This design was run with a modified .lib file in place of the original IHP SG13G2 PDK's. Gate delays, capacitances and power were changed (see the excerpt below), so these are not the results of the original IHP SG13G2. The PDK's .lef, .gds and wire RC files are unchanged.

==> config.mk <==
export PLATFORM = ihp-sg13g2
export DESIGN_NAME = qif_synapse_flat
export DESIGN_NICKNAME = d
export VERILOG_FILES = /design/src/rtl/qif_synapse_if.sv /design/src/rtl/qif_synapse.sv /design/src/flat_wrapper.sv
export SDC_FILE = /design/constraint.sdc
export NUM_CORES = 1
export LEC_CHECK = 0
export ABC_AREA = 1
export BUFFER_PORTS_ARGS = -buffer_cell sg13g2_buf_2
export CAP_MARGIN = 0
export CORE_MARGIN = 20
export CORE_UTILIZATION = 45
export CTS_CLUSTER_DIAMETER = 50
export DETAILED_ROUTE_END_ITERATION = 6
export GPL_TIMING_DRIVEN = 0
export HOLD_SLACK_MARGIN = 0.06
export LIB_FILES = /design/modified/sg13g2_stdcell_typ_1p20V_25C.lib
export PLACE_DENSITY = 0.75
export SETUP_SLACK_MARGIN = 0.02
export SLEW_MARGIN = 30
export SYNTH_ARGS = -nofsm -noshare
export SYNTH_HDL_FRONTEND = slang
export SYNTH_SLANG_ARGS = --single-unit
==> constraint.sdc <==
create_clock -name clk -period 2.9 [get_ports clk]
set_clock_uncertainty 0.2 [all_clocks]
set_input_delay 0.87 -clock clk [delete_from_list [all_inputs] [get_ports clk]]
set_output_delay 0.87 -clock clk [all_outputs]
set_load 0.01 [all_outputs]
==> src/rtl/qif_synapse_if.sv <==
// Spike, weight-programming and current-output bundle between a spike source and qif_synapse.
interface qif_synapse_if #(
    parameter int N_IN = 4
);
    localparam int AW = (N_IN > 1) ? $clog2(N_IN) : 1;

    logic [N_IN-1:0]   spike_in;
    logic              w_we;
    logic [AW-1:0]     w_addr;
    logic signed [7:0] w_data;
    logic signed [7:0] I_syn;
    logic              busy;
    logic [7:0]        drop_cnt;

    modport master (
        output spike_in, w_we, w_addr, w_data,
        input  I_syn, busy, drop_cnt
    );

    modport slave (
        input  spike_in, w_we, w_addr, w_data,
        output I_syn, busy, drop_cnt
    );
endinterface

==> src/rtl/qif_synapse.sv <==
// Spike-driven synaptic current: queued spikes add per-line weights into a saturating
// 8-bit accumulator that decays toward zero every DECAY_PERIOD cycles.
module qif_synapse #(
    parameter int                N_IN         = 4,
    parameter logic signed [7:0] W_INIT       = 8'sd16,
    parameter int                DECAY_SHIFT  = 3,
    parameter int                DECAY_PERIOD = 4
) (
    input logic          clk,
    input logic          rst_n,
    qif_synapse_if.slave bus
);
    localparam int            AW       = (N_IN > 1) ? $clog2(N_IN) : 1;
    localparam int            DW       = (DECAY_PERIOD > 1) ? $clog2(DECAY_PERIOD) : 1;
    localparam logic [DW-1:0] DEC_LAST = DW'(DECAY_PERIOD - 1);

    logic [N_IN-1:0]   pending;
    logic [N_IN-1:0]   grant;
    logic [N_IN-1:0]   drops;
    logic              grant_any;
    logic [AW-1:0]     grant_idx;
    logic signed [7:0] acc;
    logic signed [7:0] acc_next;
    logic signed [7:0] weight [N_IN];
    logic [DW-1:0]     dec_cnt;
    logic              tick;
    logic [7:0]        drop_cnt;
    logic [7:0]        drop_next;
    logic [8:0]        drop_sum;
    logic signed [9:0] sum;
    logic              addr_ok;

    // Lowest index wins: scan from the top so the last hit is the smallest set bit.
    always_comb begin
        // NOTE: every combinational output is given a default first so no path can infer a latch.
        grant     = '0;
        grant_idx = '0;
        grant_any = 1'b0;
        for (int i = N_IN - 1; i >= 0; i--) begin
            if (pending[i]) begin
                grant     = '0;
                grant[i]  = 1'b1;
                grant_idx = AW'(i);
                grant_any = 1'b1;
            end
        end
    end

    // A spike landing on a bit that stays pending merges into it and is lost.
    assign drops = bus.spike_in & pending & ~grant;

    always_comb begin
        drop_sum = {1'b0, drop_cnt};
        for (int i = 0; i < N_IN; i++) begin
            drop_sum = drop_sum + 9'(drops[i]);
        end
        drop_next = drop_sum[8] ? 8'hFF : drop_sum[7:0];
    end

    assign tick = (dec_cnt == DEC_LAST);

    // Decay is taken from the pre-add value, so a coincident grant adds after the decay.
    always_comb begin
        sum = $signed({{2{acc[7]}}, acc});
        if (tick) begin
            sum = sum - (sum >>> DECAY_SHIFT);
        end
        if (grant_any) begin
            sum = sum + $signed({{2{weight[grant_idx][7]}}, weight[grant_idx]});
        end
        if (sum > 10'sd127) begin
            acc_next = 8'sd127;
        end else if (sum < -10'sd128) begin
            acc_next = -8'sd128;
        end else begin
            acc_next = sum[7:0];
        end
    end

    if ((1 << AW) > N_IN) begin : g_addr_chk
        assign addr_ok = (bus.w_addr < AW'(N_IN));
    end else begin : g_addr_all
        assign addr_ok = 1'b1;
    end

    // NOTE: state updates use non-blocking assignments so every register samples pre-edge values.
    always_ff @(posedge clk or posedge rst_n) begin
        if (rst_n) begin
            pending  <= '0;
            acc      <= '0;
            dec_cnt  <= '0;
            drop_cnt <= '0;
        end else begin
            pending  <= (pending & ~grant) | bus.spike_in;
            acc      <= acc_next;
            dec_cnt  <= tick ? '0 : dec_cnt + DW'(1);
            drop_cnt <= drop_next;
        end
    end

    // NOTE: the weight file must come up at W_INIT, so it is reset like any other register.
    always_ff @(posedge clk or posedge rst_n) begin
        if (rst_n) begin
            for (int i = 0; i < N_IN; i++) begin
                weight[i] <= W_INIT;
            end
        end else if (bus.w_we && addr_ok) begin
            weight[bus.w_addr] <= bus.w_data;
        end
    end

    assign bus.I_syn    = acc;
    assign bus.busy     = |pending;
    assign bus.drop_cnt = drop_cnt;
endmodule

==> src/flat_wrapper.sv <==
// flat-port wrapper written by rule: the top's interface ports become plain ports
module qif_synapse_flat 
#(
    parameter int                N_IN         = 4,
    parameter logic signed [7:0] W_INIT       = 8'sd16,
    parameter int                DECAY_SHIFT  = 3,
    parameter int                DECAY_PERIOD = 4
)
  (clk, rst_n, bus_spike_in, bus_w_we, bus_w_addr, bus_w_data, bus_I_syn, bus_busy, bus_drop_cnt);
  qif_synapse_if #(.N_IN(N_IN)) bus_i ();
  input logic clk;
  input logic rst_n;
  input wire logic [$bits(bus_i.spike_in)-1:0] bus_spike_in;
  input wire logic [$bits(bus_i.w_we)-1:0] bus_w_we;
  input wire logic [$bits(bus_i.w_addr)-1:0] bus_w_addr;
  input wire logic [$bits(bus_i.w_data)-1:0] bus_w_data;
  output wire logic [$bits(bus_i.I_syn)-1:0] bus_I_syn;
  output wire logic [$bits(bus_i.busy)-1:0] bus_busy;
  output wire logic [$bits(bus_i.drop_cnt)-1:0] bus_drop_cnt;
  assign bus_i.spike_in = bus_spike_in;
  assign bus_i.w_we = bus_w_we;
  assign bus_i.w_addr = bus_w_addr;
  assign bus_i.w_data = bus_w_data;
  assign bus_I_syn = bus_i.I_syn;
  assign bus_busy = bus_i.busy;
  assign bus_drop_cnt = bus_i.drop_cnt;
  qif_synapse #(.N_IN(N_IN), .W_INIT(W_INIT), .DECAY_SHIFT(DECAY_SHIFT), .DECAY_PERIOD(DECAY_PERIOD)) u_core (.clk(clk), .rst_n(rst_n), .bus(bus_i));
endmodule
==> ihp-sg13g2_excerpts/config.mk <==
# Excerpt of ihp-sg13g2/config.mk
# The design's config.mk overrides what is set with ?=.
export DONT_USE_CELLS += \
sg13g2_lgcp_1 \
sg13g2_sighold \
sg13g2_slgcp_1 \
sg13g2_dfrbp_2
export MIN_ROUTING_LAYER    ?= Metal2
export MAX_ROUTING_LAYER    ?= Metal5
==> ihp-sg13g2_excerpts/tech.lef <==
# Excerpt of ihp-sg13g2/lef/sg13g2_tech.lef
LAYER Metal2
  TYPE ROUTING ;
  DIRECTION VERTICAL ;
  PITCH 0.48 ;
  WIDTH 0.20 ;
END Metal2
LAYER Metal3
  TYPE ROUTING ;
  DIRECTION HORIZONTAL ;
  PITCH 0.42 ;
  WIDTH 0.20 ;
END Metal3
LAYER Metal4
  TYPE ROUTING ;
  DIRECTION VERTICAL ;
  PITCH 0.48 ;
  WIDTH 0.20 ;
END Metal4
LAYER Metal5
  TYPE ROUTING ;
  DIRECTION HORIZONTAL ;
  PITCH 0.42 ;
  WIDTH 0.20 ;
END Metal5
# Excerpt of ihp-sg13g2/lef/sg13g2_stdcell.lef
SITE CoreSite
  CLASS CORE ;
  SIZE 0.48 BY 3.78 ;
END CoreSite
==> ihp-sg13g2_excerpts/setRC.tcl <==
# Excerpt of ihp-sg13g2/setRC.tcl
# Resistance in kohm and capacitance in pF, per um of wire. Final timing uses extracted values instead.
set_layer_rc -layer Metal2 -resistance 2.53519E-03 -capacitance 1.69121E-04
set_layer_rc -layer Metal3 -resistance 1.54329E-03 -capacitance 1.82832E-04
set_layer_rc -layer Metal4 -resistance 6.31424E-04 -capacitance 1.66454E-04
set_layer_rc -layer Metal5 -resistance 6.84051E-04 -capacitance 8.57431E-05
set_wire_rc -signal -resistance 2.07259E-03 -capacitance 1.73072E-04
set_wire_rc -clock -resistance 2.48603E-03 -capacitance 1.44812E-04
==> ihp-sg13g2_excerpts/modified/cells.lib <==
/* modified .lib (not the original values) */
/* Excerpt of the modified library that the flow read. It holds, for a selection of cell families,
   the type with the most instances after synthesis (run 1). Some cells of the worst setup path
   after synthesis (run 1) are included. Some of that path's arcs have their delay table, with only
   the index points near the path's slews and loads. Where several tables fit an arc's edges, the
   slowest sets its delay; tables that set no delay on this path are left out. The other tables are
   samples, cut to their first index points. Other cells, attributes and tables are omitted. */
/* /design/modified/sg13g2_stdcell_typ_1p20V_25C.lib (modified) */
library (sg13g2_stdcell_typ_1p20V_25C) {
  delay_model : table_lookup;
  capacitive_load_unit (1,pf);
  leakage_power_unit : "1pW";
  time_unit : "1ns";
  voltage_unit : "1V";
  nom_voltage : 1.2;
  power_lut_template (POWER_7x7ds1) {
    variable_1 : input_transition_time;
    variable_2 : total_output_net_capacitance;
  }
  lu_table_template (TIMING_DELAY_7x7ds1) {
    variable_1 : input_net_transition;
    variable_2 : total_output_net_capacitance;
  }
  power_lut_template (passive_POWER_7x1ds1) {
    variable_1 : input_transition_time;
  }
  cell (sg13g2_a21oi_1) {
    area : 9.072;
    cell_leakage_power : 227.809;
    pin (Y) {
      direction : "output";
      function : "!((A1*A2)+B1)";
      max_capacitance : 0.3;
      internal_power () {
        related_pin : "B1";
        rise_power (POWER_7x7ds1) {
          index_1 ("0.0186, 0.0966, 0.174");
          index_2 ("0.001, 0.0234");
          values ( \
            "0.00130082, 0.00156036", \
            "0.00126634, 0.00141601", \
            "0.00135567, 0.0013716" \
          );
        }
      }
    }
    pin (A1) {
      direction : "input";
      capacitance : 0.00355643;
    }
    pin (A2) {
      direction : "input";
      capacitance : 0.0035984;
    }
    pin (B1) {
      direction : "input";
      capacitance : 0.00339638;
    }
  }
  cell (sg13g2_a21oi_2) {
    area : 14.5152;
    pin (Y) {
      direction : "output";
      function : "!((A1*A2)+B1)";
      max_capacitance : 0.6;
      timing () {
        related_pin : "A1";
        timing_sense : negative_unate;
        timing_type : combinational;
        cell_fall (TIMING_DELAY_7x7ds1) {
          index_1 ("0.0186, 0.0966, 0.174");
          index_2 ("0.001, 0.0468");
          values ( \
            "0.0404258, 0.149664", \
            "0.0713708, 0.196739", \
            "0.0903451, 0.237988" \
          );
        }
      }
    }
    pin (A1) {
      direction : "input";
      capacitance : 0.00685939;
    }
    pin (A2) {
      direction : "input";
      capacitance : 0.00717473;
    }
    pin (B1) {
      direction : "input";
      capacitance : 0.00665533;
    }
  }
  cell (sg13g2_and2_1) {
    area : 9.072;
    cell_leakage_power : 185.774;
    pin (X) {
      direction : "output";
      function : "(A*B)";
      max_capacitance : 0.3;
      timing () {
        related_pin : "A";
        timing_sense : positive_unate;
        timing_type : combinational;
        cell_rise (TIMING_DELAY_7x7ds1) {
          index_1 ("0.0186, 0.0966, 0.174, 0.3294");
          index_2 ("0.001, 0.0234, 0.039");
          values ( \
            "0.0616567, 0.125626, 0.16627", \
            "0.0915931, 0.156468, 0.197041", \
            "0.111238, 0.176881, 0.217665", \
            "0.139003, 0.207359, 0.247915" \
          );
        }
      }
    }
    pin (A) {
      direction : "input";
      capacitance : 0.00284767;
    }
    pin (B) {
      direction : "input";
      capacitance : 0.00284045;
    }
  }
  cell (sg13g2_buf_1) {
    area : 7.2576;
    cell_leakage_power : 187.539;
    pin (X) {
      direction : "output";
      function : "A";
      max_capacitance : 0.3;
      timing () {
        related_pin : "A";
        timing_sense : positive_unate;
        timing_type : combinational;
        cell_rise (TIMING_DELAY_7x7ds1) {
          index_1 ("0.0186, 0.0966");
          index_2 ("0.001, 0.0234");
          values ( \
            "0.05318, 0.123387", \
            "0.0887825, 0.159674" \
          );
        }
      }
    }
    pin (A) {
      direction : "input";
      capacitance : 0.00185598;
    }
  }
  cell (sg13g2_dfrbpq_1) {
    area : 48.9888;
    cell_leakage_power : 1199.71;
    pin (Q) {
      direction : "output";
      function : "IQ";
      max_capacitance : 0.3;
      timing () {
        related_pin : "CLK";
        timing_sense : non_unate;
        timing_type : rising_edge;
        cell_rise (TIMING_DELAY_7x7ds1) {
          index_1 ("0.0186, 0.0966");
          index_2 ("0.001, 0.0234, 0.039");
          values ( \
            "0.251662, 0.356705, 0.426444", \
            "0.312152, 0.41812, 0.488046" \
          );
        }
      }
    }
    pin (CLK) {
      direction : "input";
      capacitance : 0.00232653;
      internal_power () {
        rise_power (passive_POWER_7x1ds1) {
          index_1 ("0.0186, 0.0966");
          values ( \
            "0.0115991, 0.0111935" \
          );
        }
      }
    }
    pin (D) {
      direction : "input";
      capacitance : 0.00119248;
    }
    pin (RESET_B) {
      direction : "input";
      capacitance : 0.00427279;
    }
    ff (IQ,IQN) {
      clear : "RESET_B'";
      clocked_on : "CLK";
      next_state : "D";
    }
  }
  cell (sg13g2_inv_1) {
    area : 5.4432;
    cell_leakage_power : 88.2045;
    pin (Y) {
      direction : "output";
      function : "!(A)";
      max_capacitance : 0.3;
      timing () {
        related_pin : "A";
        timing_sense : negative_unate;
        timing_type : combinational;
        cell_rise (TIMING_DELAY_7x7ds1) {
          index_1 ("0.0186, 0.0966");
          index_2 ("0.001, 0.0234, 0.039");
          values ( \
            "0.0329035, 0.135835, 0.205019", \
            "0.0637334, 0.203806, 0.275747" \
          );
        }
      }
    }
    pin (A) {
      direction : "input";
      capacitance : 0.00243733;
    }
  }
  cell (sg13g2_nand2_1) {
    area : 7.2576;
    cell_leakage_power : 164.929;
    pin (Y) {
      direction : "output";
      function : "!(A*B)";
      max_capacitance : 0.3;
    }
    pin (A) {
      direction : "input";
      capacitance : 0.00308795;
    }
    pin (B) {
      direction : "input";
      capacitance : 0.00318659;
    }
  }
  cell (sg13g2_nand2_2) {
    area : 10.8864;
    pin (Y) {
      direction : "output";
      function : "!(A*B)";
      max_capacitance : 0.6;
      timing () {
        related_pin : "A";
        timing_sense : negative_unate;
        timing_type : combinational;
        cell_rise (TIMING_DELAY_7x7ds1) {
          index_1 ("0.0966, 0.174");
          index_2 ("0.001, 0.0468");
          values ( \
            "0.0635242, 0.210844", \
            "0.0781158, 0.26563" \
          );
        }
      }
    }
    pin (A) {
      direction : "input";
      capacitance : 0.00598303;
    }
    pin (B) {
      direction : "input";
      capacitance : 0.00611305;
    }
  }
  cell (sg13g2_nor2_1) {
    area : 7.2576;
    cell_leakage_power : 129.361;
    pin (Y) {
      direction : "output";
      function : "!(A+B)";
      max_capacitance : 0.3;
      internal_power () {
        related_pin : "B";
        rise_power (POWER_7x7ds1) {
          index_1 ("0.0186, 0.0966");
          index_2 ("0.001, 0.0234, 0.039");
          values ( \
            "0.00191086, 0.00226826, 0.00227041", \
            "0.0018395, 0.00205158, 0.00208197" \
          );
        }
      }
    }
    pin (A) {
      direction : "input";
      capacitance : 0.00288865;
    }
    pin (B) {
      direction : "input";
      capacitance : 0.00277311;
    }
  }
  cell (sg13g2_nor2_2) {
    area : 10.8864;
    pin (Y) {
      direction : "output";
      function : "!(A+B)";
      max_capacitance : 0.3;
      timing () {
        related_pin : "B";
        timing_sense : negative_unate;
        timing_type : combinational;
        cell_fall (TIMING_DELAY_7x7ds1) {
          index_1 ("0.0186, 0.0966");
          index_2 ("0.001, 0.0234");
          values ( \
            "0.0225231, 0.0542759", \
            "0.044042, 0.0992368" \
          );
        }
      }
    }
    pin (A) {
      direction : "input";
      capacitance : 0.00551315;
    }
    pin (B) {
      direction : "input";
      capacitance : 0.0053241;
    }
  }
  cell (sg13g2_o21ai_1) {
    area : 9.072;
    cell_leakage_power : 159.566;
    pin (Y) {
      direction : "output";
      function : "!((A1+A2)*B1)";
      max_capacitance : 0.3;
      timing () {
        related_pin : "A1";
        timing_sense : negative_unate;
        timing_type : combinational;
        cell_rise (TIMING_DELAY_7x7ds1) {
          index_1 ("0.0186, 0.0966, 0.174");
          index_2 ("0.001, 0.0234, 0.039");
          values ( \
            "0.0695152, 0.232572, 0.344223", \
            "0.0991622, 0.266273, 0.378219", \
            "0.118439, 0.295116, 0.407471" \
          );
        }
      }
    }
    pin (A1) {
      direction : "input";
      capacitance : 0.00370871;
    }
    pin (A2) {
      direction : "input";
      capacitance : 0.00367466;
    }
    pin (B1) {
      direction : "input";
      capacitance : 0.00353059;
    }
  }
  cell (sg13g2_xnor2_1) {
    area : 14.5152;
    cell_leakage_power : 301.889;
    pin (Y) {
      direction : "output";
      function : "!(A^B)";
      max_capacitance : 0.3;
      timing () {
        related_pin : "B";
        timing_sense : positive_unate;
        timing_type : combinational;
        when : "A";
        cell_rise (TIMING_DELAY_7x7ds1) {
          index_1 ("0.0186, 0.0966, 0.174, 0.3294");
          index_2 ("0.001, 0.0234");
          values ( \
            "0.0980235, 0.19425", \
            "0.144477, 0.242873", \
            "0.175218, 0.274902", \
            "0.21864, 0.321919" \
          );
        }
      }
    }
    pin (A) {
      direction : "input";
      capacitance : 0.00584666;
    }
    pin (B) {
      direction : "input";
      capacitance : 0.00529184;
    }
  }
}
The following results are with the modified .lib, not the original.
* Cells and area after synthesis (run 1), for the excerpt's cell types
** Cells by type
- nor2_1 :: count 87, area of all instances 631.4 um2
- dfrbpq_1 :: count 54, area of all instances 2645.4 um2
- inv_1 :: count 47, area of all instances 255.8 um2
- a21oi_1 :: count 42, area of all instances 381.0 um2
- o21ai_1 :: count 30, area of all instances 272.2 um2
- nand2_1 :: count 19, area of all instances 137.9 um2
- nor2_2 :: count 14, area of all instances 152.4 um2
- and2_1 :: count 11, area of all instances 99.8 um2
- xnor2_1 :: count 7, area of all instances 101.6 um2
- buf_1 :: count 6, area of all instances 43.5 um2
- a21oi_2 :: count 5, area of all instances 72.6 um2
- nand2_2 :: count 4, area of all instances 43.5 um2
- other types (17) :: count 99, area of all instances 1113.9 um2
- all cells :: count 425, area of all instances 5951.0 um2

* Slew, load and delay along the worst setup path after synthesis (run 1)
Ideal clock, no wire load.
** Launch
- Path kind :: input-to-reg
- Arrival at the input port :: 0.8700 ns
** Arcs
- nand3_1 :: arc C to Y, edges rise to fall, slew at the input 0.0000 ns, load 0.0024 pF, arc delay 0.0967 ns, output arrival 0.9667 ns
- inv_1 :: arc A to Y, edges fall to rise, slew at the input 0.0947 ns, load 0.0092 pF, arc delay 0.1139 ns, output arrival 1.0807 ns
- xnor2_1 :: arc A to Y, edges rise to rise, slew at the input 0.0938 ns, load 0.0082 pF, arc delay 0.1798 ns, output arrival 1.2604 ns
- xnor2_1 :: arc B to Y, edges rise to rise, slew at the input 0.1476 ns, load 0.0057 pF, arc delay 0.1855 ns, output arrival 1.4459 ns
- and2_1 :: arc A to X, edges rise to rise, slew at the input 0.1391 ns, load 0.0093 pF, arc delay 0.1265 ns, output arrival 1.5724 ns
- nor2_2 :: arc B to Y, edges rise to fall, slew at the input 0.0501 ns, load 0.0100 pF, arc delay 0.0478 ns, output arrival 1.6202 ns
- inv_2 :: arc A to Y, edges fall to rise, slew at the input 0.0458 ns, load 0.0068 pF, arc delay 0.0528 ns, output arrival 1.6730 ns
- a21oi_2 :: arc A1 to Y, edges rise to fall, slew at the input 0.0423 ns, load 0.0074 pF, arc delay 0.0657 ns, output arrival 1.7386 ns
- nor2b_2 :: arc A to Y, edges fall to rise, slew at the input 0.0712 ns, load 0.0095 pF, arc delay 0.0818 ns, output arrival 1.8204 ns
- and2_1 :: arc A to X, edges rise to rise, slew at the input 0.0749 ns, load 0.0095 pF, arc delay 0.1078 ns, output arrival 1.9282 ns
- and2_2 :: arc A to X, edges rise to rise, slew at the input 0.0496 ns, load 0.0127 pF, arc delay 0.1084 ns, output arrival 2.0366 ns
- nand2_2 :: arc A to Y, edges rise to fall, slew at the input 0.0430 ns, load 0.0110 pF, arc delay 0.0942 ns, output arrival 2.1308 ns
- nor2_2 :: arc B to Y, edges fall to rise, slew at the input 0.0939 ns, load 0.0096 pF, arc delay 0.0935 ns, output arrival 2.2243 ns
- nand2_2 :: arc A to Y, edges rise to fall, slew at the input 0.0791 ns, load 0.0230 pF, arc delay 0.1632 ns, output arrival 2.3875 ns
- nand2_2 :: arc A to Y, edges fall to rise, slew at the input 0.1467 ns, load 0.0012 pF, arc delay 0.0737 ns, output arrival 2.4612 ns
** At the end point
- Arrival time :: 2.4612 ns
- Data required time :: 2.4931 ns
- Setup slack :: 0.0319 ns

The following results are with the modified .lib, not the original.
==> impl_metrics.ini, run 1 <==
[clocking]
clk_pin_slew_worst_paths_ns = 0.05
ctsHtreeMaxLevel = 3
clkSinkCount = 54
cts_buffers = 9
maximum_buffer_depth_of_the_clock_tree = 2
cts_root_buf = sg13g2_buf_4
worstSkewPairLatency_ns = 0.25
cts_tree = built

[detailed_routing]
detailroute.via_count = 3096
routed_wire_length_per_instance_um = 22.4
viasPerCell = 5.78
post-route-drc-count = 0
detail_route.wirelength_um = 12000
drt-initial-drc-count = 209
firstDrtPassIters = 4
antenna_violating_nets_post_route = 0

[synth]
post_synth_xor_area_fraction_pct = 2.68
synthesized_instance_count = 425
post_synth.cell_area_avg_um2 = 14.0
postSynthRegisterBits = 54
syn-cell-area_um2 = 5950
yosysTopAreaCell = sg13g2_dfrbpq_1
synth.top_cells.by_area = sg13g2_dfrbpq_1, sg13g2_nor2_1, sg13g2_a21oi_1
synth.yosys.warnings = 1
synth_simple_gate_area_share_pct = 30.3
synth_top_cell_area_share_pct = 44.5
synth_cell_type_count = 29
synth_comb_area_leader = simple AND/OR/NAND/NOR gates
post_synth_mux_area_share_pct = 0
area_fraction_in_compound_gates_after_synthesis_pct = 14.0
yosysSeqAreaShare_pct = 44.5
synth_fp_nets = 442

[grt]
grt_first_pass_wirelength_um = 18000
number_of_antenna_violations_at_the_first_check_in_global_routing = 0
grt_usage_pct = 6.60
first_global_vias = 2953
grt_remaining_overflow = 0
grt_start_max_net_pins = 9

[critical_path]
critical-path-top-delay-family = simple AND/OR/NAND/NOR gates
critical_path_max_stage_delay_ns = 0.21
rr_startpoint = u_core.bus.I_syn[3]
r2r_cells = 20
setup.worst_path.class = in2reg
timing.critical_path.required_ns = 2.74
slowest_stage = sg13g2_xnor2_1
critical_path_buf_inv_count = 4
worst_ep_arrival_time_ns = 2.65
worst_setup_path_start_kind = input port
worst_r2r_dst = u_core.bus.I_syn[6]
crit_top_cell = sg13g2_and2_2
worstPathCellList = buf_2, nand3_1, inv_2, xnor2_1, xnor2_1, and2_2, nor2_2, inv_2, a21oi_2, nor2b_2, and2_2, and2_2, nand2_2, nor2_2, nand2_2, buf_4, o21ai_1
worst_setup_path_end_kind = register
critical_path.max_fanout = 5
rrSetupSlack_ns = 0.15

[floorplan]
cell_rows = 29
start_util_pct = 47.3
dieWidth_um = 155
floorplan.core_area_um2 = 12600
number_of_top_level_pins = 34
fp.dieArea_um2 = 24000
taps = 0
dieHeight_um = 155

[power]
power.static_leakage_nw = 660
switching_share_pct = 31.5
power.net_switching_w = 0.000828
power.combinational.fraction_pct = 37.9
post-layout-total-power_w = 0.00263
cellInternalPower_w = 0.00180
power.sequential.fraction_pct = 52.8
powerDensity_nw_per_um2 = 374
share_clk_of_total_power_pct = 9.3
maximum_vdd_drop_v = 0.00607

[layout]
syn_to_final_growth_pct = 18.2
final_layout_size_suffix_gt1_share_pct = 25.0
antennaDiodeCount = 0
nNetsFinal = 553
mostFrequentLayoutCell = sg13g2_nor2_1
stdcell_area_um2 = 7030
most_used_cells_in_the_layout_excluding_fill_and_tap_cells = sg13g2_nor2_1, sg13g2_buf_1, sg13g2_inv_1
final_core_utilization_pct = 55.9

[timing]
finalHoldViolations = 0
final_cycle_utilization_of_the_critical_path_pct = 96.9
timing_worst_slew_pin_value_ns = 0.548
rsz0062_at_grt = yes
period_minus_slack_ns = 2.81
timing.slew.headroom_pct = 78.2
post_route_setup_tns_ns = 0
finalSetupViolCount = 0
fanout_violations = 0
drv_slew = 0
max_clock_freq_mhz = 356

[hold_path]
hold_path_class = reg2reg
hold_end = u_core.weight[10]
hp-start = u_core.weight[10]
hold_path_depth = 2

[outcome]
outcome = completed

[place]
io_buffers = 33
detailed_place_hpwl_um = 8770
gp_congestion = 0.500
placed_cell_area_um2 = 6400

[job]
drv.max_cap_violation_count = 0
-- power by group through the flow --
stage	clock, W	combinational (W)	sequential [W]
6_report	0.000244	0.000997	0.00139
3_3_place_gp	0	0.000804	0.00139
2_1_floorplan	0	0.000619	0.00140
5_1_grt	0.000274	0.00110	0.00140
4_1_cts	0.000249	0.000890	0.00138
3_5_place_dp	0	0.000851	0.00139
-- Yosys cell counts --
cell type and number:
sg13g2_a21oi_2 5, sg13g2_xnor2_1 7, sg13g2_a22oi_1 5, sg13g2_nor3_2 6
sg13g2_xor2_1 4, sg13g2_buf_4 1, sg13g2_buf_1 6, sg13g2_buf_16 1
sg13g2_dfrbpq_1 54, sg13g2_o21ai_1 30, sg13g2_and2_1 11, sg13g2_inv_1 47
sg13g2_and2_2 1, sg13g2_inv_8 1, sg13g2_nand2_1 19, sg13g2_inv_2 6
sg13g2_inv_4 3, sg13g2_nor2_2 14, sg13g2_buf_2 1, sg13g2_nor2b_2 11
sg13g2_nor2_1 87, sg13g2_a21o_1 4, sg13g2_nor3_1 32, sg13g2_nor2b_1 15
sg13g2_nand3b_1 3, sg13g2_nand2_2 4, sg13g2_nand3_1 3, sg13g2_a21oi_1 42
sg13g2_buf_8 2
-- final cells by class --
class / count / area [um2]
sequential: 54 / 2660
fill: 724 / 5540
multi-input combinational: 303 / 2870
buffer: 10 / 114
timing repair buffer: 101 / 893
clock buffer: 9 / 131
inverter: 57 / 357
clock inverter: 2 / 10.9
-- flip-flops by register name (all words and copies together) (netlist names) --
register             count
u_core.pending           4
u_core.bus.I_syn         8
u_core.bus.drop_cnt      8
u_core.weight           32
u_core.dec_cnt           2
-- how the worst max path moves through the flow --
| stage | from | to | cells past startpoint |
|---|---|---|---|
| global placement | rst_n | u_core.pending[0] | 2 |
| global route | bus_spike_in[1] | u_core.bus.drop_cnt[5] | 17 |
| finish | bus_spike_in[1] | u_core.bus.drop_cnt[0] | 17 |
| CTS | bus_spike_in[1] | u_core.bus.drop_cnt[0] | 17 |
| detailed placement | u_core.pending[0] | u_core.bus.I_syn[3] | 20 |
| floorplan | bus_spike_in[1] | u_core.bus.drop_cnt[1] | 15 |
-- routing by layer --
layer	routed length, um	GRT usage, %	share of wire, %
Metal4	463	0	3.9
Metal2	6400	16.8	53
Metal5	0	0	0
Metal3	5150	10.4	43
-- metrics by stage --
stage          hold WS (ns)  setup slack, ns  cells
2_1_floorplan         0.219           0.0319    425
3_3_place_gp          0.238           -0.557    458
3_5_place_dp          0.242           -0.365    478
4_1_cts               0.269           0.0282    508
5_1_grt               0.293          -0.0759    536
6_report              0.272           0.0900    536
-- cell families (layout without fill, tap and decap cells) --
family                 after synthesis  in the layout
XOR/XNOR                            11             11
AO/OA/AOI/OAI                       86             86
AND/OR/NAND/NOR                    206            206
flip-flops                          54             54
buffers and inverters               68            179
-- worst min-delay path: cells and delay by family, from the launching register on --
kind             cells  cell delay [ns]
flip-flops           1             0.30
AND/OR/NAND/NOR      1             0.08
AO/OA/AOI/OAI        1             0.04
-- timing repair --
action / in CTS / in global routing
endpoints found under the setup margin: 15 / 16
pin swaps: 9 / 23
hold buffers: 0 / 0
resized for setup: 16 / 30
setup buffers: 19 / 29
gates cloned: 0 / 0
Power figures use the tool's default switching activity.
==> run 2, diff against run 1 <==
- REMOVE_ABC_BUFFERS: not set -> 1
The following results are with the modified .lib, not the original.
==> run 2 against run 1 <==
  * Final area fell by 3.8%
  * Register-to-register slack is essentially flat
  * Sequential cell count unchanged
  * Non-clock buffer count fell by 28
  * Critical path type unchanged
==> impl_metrics.ini, run 2 (synthesis results as in run 1) <==
[timing]
finalHoldViolations = 0
timing_worst_slew_pin_value_ns = 0.316
rsz0062_at_grt = yes
period_minus_slack_ns = 2.84
finalSetupViolCount = 0
final_cycle_utilization_of_the_critical_path_pct = 98.0
fanout_violations = 0
timing.final.ws_setup_ns = 0.0570
drv_slew = 0
timing.slew.headroom_pct = 87.4
post_route_setup_tns_ns = 0
max_clock_freq_mhz = 352

[grt]
grt_start_max_net_pins = 9
grt_usage_pct = 5.98
grt_first_pass_wirelength_um = 16700
grt_busiest_layer = Metal2
grtUsagemetal2_pct = 15.4
grt_remaining_overflow = 0
number_of_antenna_violations_at_the_first_check_in_global_routing = 0
globalRoutemetal4Util_pct = 0
global_route.usage.metal3_pct = 9.30
first_global_vias = 2826

[clocking]
cts_hold_buffers = 0
cts_root_buf = sg13g2_buf_4
clkSinkCount = 54
cts_buffers = 9
ctsHtreeMaxLevel = 3
maximum_buffer_depth_of_the_clock_tree = 2
worstSkewPairLatency_ns = 0.24
cts_tree = built
clk_pin_slew_worst_paths_ns = 0.05

[detailed_routing]
detail_route.wirelength_um = 10800
wl_metal3_um = 4520
viasPerCell = 5.83
route.layer.metal2.wl_um = 5930
post-route-drc-count = 0
antenna_violating_nets_post_route = 0
detailroute.via_count = 2963
metal4_length_um = 361
routed_wire_length_per_instance_um = 21.3
drt-initial-drc-count = 187
firstDrtPassIters = 5

[layout]
final_layout_size_suffix_gt1_share_pct = 23.4
regArea_um2 = 2650
filler_cell_count = 721
registers.top_by_ff_count = u_core.weight
nNetsFinal = 525
multi_input_comb_area_um2 = 2850
final_core_utilization_pct = 53.8
syn_to_final_growth_pct = 13.7
antennaDiodeCount = 0
most_used_cells_in_the_layout_excluding_fill_and_tap_cells = sg13g2_nor2_1, sg13g2_dfrbpq_1, sg13g2_inv_1
stdcell_area_um2 = 6760
largest_register_ff_count = 32
mostFrequentLayoutCell = sg13g2_nor2_1

[critical_path]
worst_setup_path_end_kind = register
worst_r2r_dst = u_core.bus.I_syn[6]
timing.critical_path.required_ns = 2.73
rr_startpoint = u_core.pending[0]
critical_path.max_fanout = 6
r2r_cells = 20
rrSetupSlack_ns = 0.16
setup.worst_path.class = in2reg
worst_setup_path_start_kind = input port
worst_ep_arrival_time_ns = 2.68

[power]
power.static_leakage_nw = 690
powerDensity_nw_per_um2 = 376
maximum_vdd_drop_v = 0.00929

[place]
gp_congestion = 0.482
placed_cell_area_um2 = 6290
io_buffers = 33
detailed_place_hpwl_um = 8110
dp_slack_ns = -0.272

[outcome]
outcome = completed

[floorplan]
cell_rows = 29
taps = 0
number_of_top_level_pins = 34
dieHeight_um = 155
floorplan.core_area_um2 = 12600
dieWidth_um = 155
start_util_pct = 47.3
fp.dieArea_um2 = 24000

[job]
drv.max_cap_violation_count = 0

[hold_path]
hold_end = u_core.dec_cnt[0]
hold_path_depth = 1
hold_path_class = reg2reg
hp-start = u_core.dec_cnt[0]
-- run 2: final cells by class --
cell class	instances	share of cell area, %
multi-input cells	303	42.1
flip-flops and latches	54	39.2
repair buffers	83	11.2
inverters	57	5.31
clock buffers	9	1.93
clock inverters	2	0.161
-- run 2: power by group --
part           switching, W  internal [W]  total (W)
sequential        0.0000910       0.00129    0.00138
combinational      0.000551      0.000372   0.000923
clock              0.000140     0.0000963   0.000237
total              0.000782       0.00176    0.00254
-- run 2: what timing repair did --
| item | 4_1_cts | 5_1_grt |
|---|---|---|
| setup endpoints to repair | 15 | 16 |
| resized for setup | 6 | 29 |
| pin swaps | 2 | 11 |
| setup buffers | 3 | 22 |
-- run 2: metrics by stage --
stage | cells | hold slack [ns] | power [W]
global route | 508 | 0.289 | 0.00269
finish | 508 | 0.262 | 0.00254
global placement | 447 | 0.239 | 0.00218
floorplan | 414 | 0.219 | 0.00201
detailed placement | 474 | 0.242 | 0.00223
CTS | 488 | 0.266 | 0.00247
-- run 2: routing by layer --
metal | part of all wire, % | vias to the layer above
Metal1 | - | 1575
Metal2 | 55 | 1334
Metal3 | 42 | 54
Metal4 | 3.3 | 0
Metal5 | 0 | -
-- run 2: how the worst max path moves through the flow --
stage	cells after the start	end	from	slack, ns
CTS	19	u_core.bus.I_syn[6]	u_core.pending[1]	0.02
global route	17	u_core.bus.drop_cnt[3]	bus_spike_in[1]	-0.11
finish	17	u_core.bus.drop_cnt[1]	bus_spike_in[1]	0.06
detailed placement	16	u_core.bus.drop_cnt[1]	bus_spike_in[1]	-0.27
global placement	2	u_core.bus.I_syn[7]	rst_n	-0.52
floorplan	15	u_core.bus.drop_cnt[1]	bus_spike_in[1]	0.01
-- run 2: worst max-delay path: stages --
cell,delay (ns)
sg13g2_buf_16,0.05
sg13g2_nand3_1,0.16
sg13g2_inv_2,0.10
sg13g2_xnor2_1,0.18
sg13g2_xnor2_1,0.21
sg13g2_and2_2,0.14
sg13g2_nor2_2,0.05
sg13g2_inv_2,0.06
sg13g2_a21oi_2,0.07
sg13g2_nor2b_2,0.09
sg13g2_and2_2,0.12
sg13g2_and2_2,0.11
sg13g2_nand2_2,0.11
sg13g2_nor2_2,0.10
sg13g2_nand2_2,0.10
sg13g2_buf_8,0.11
sg13g2_nand2_2,0.05
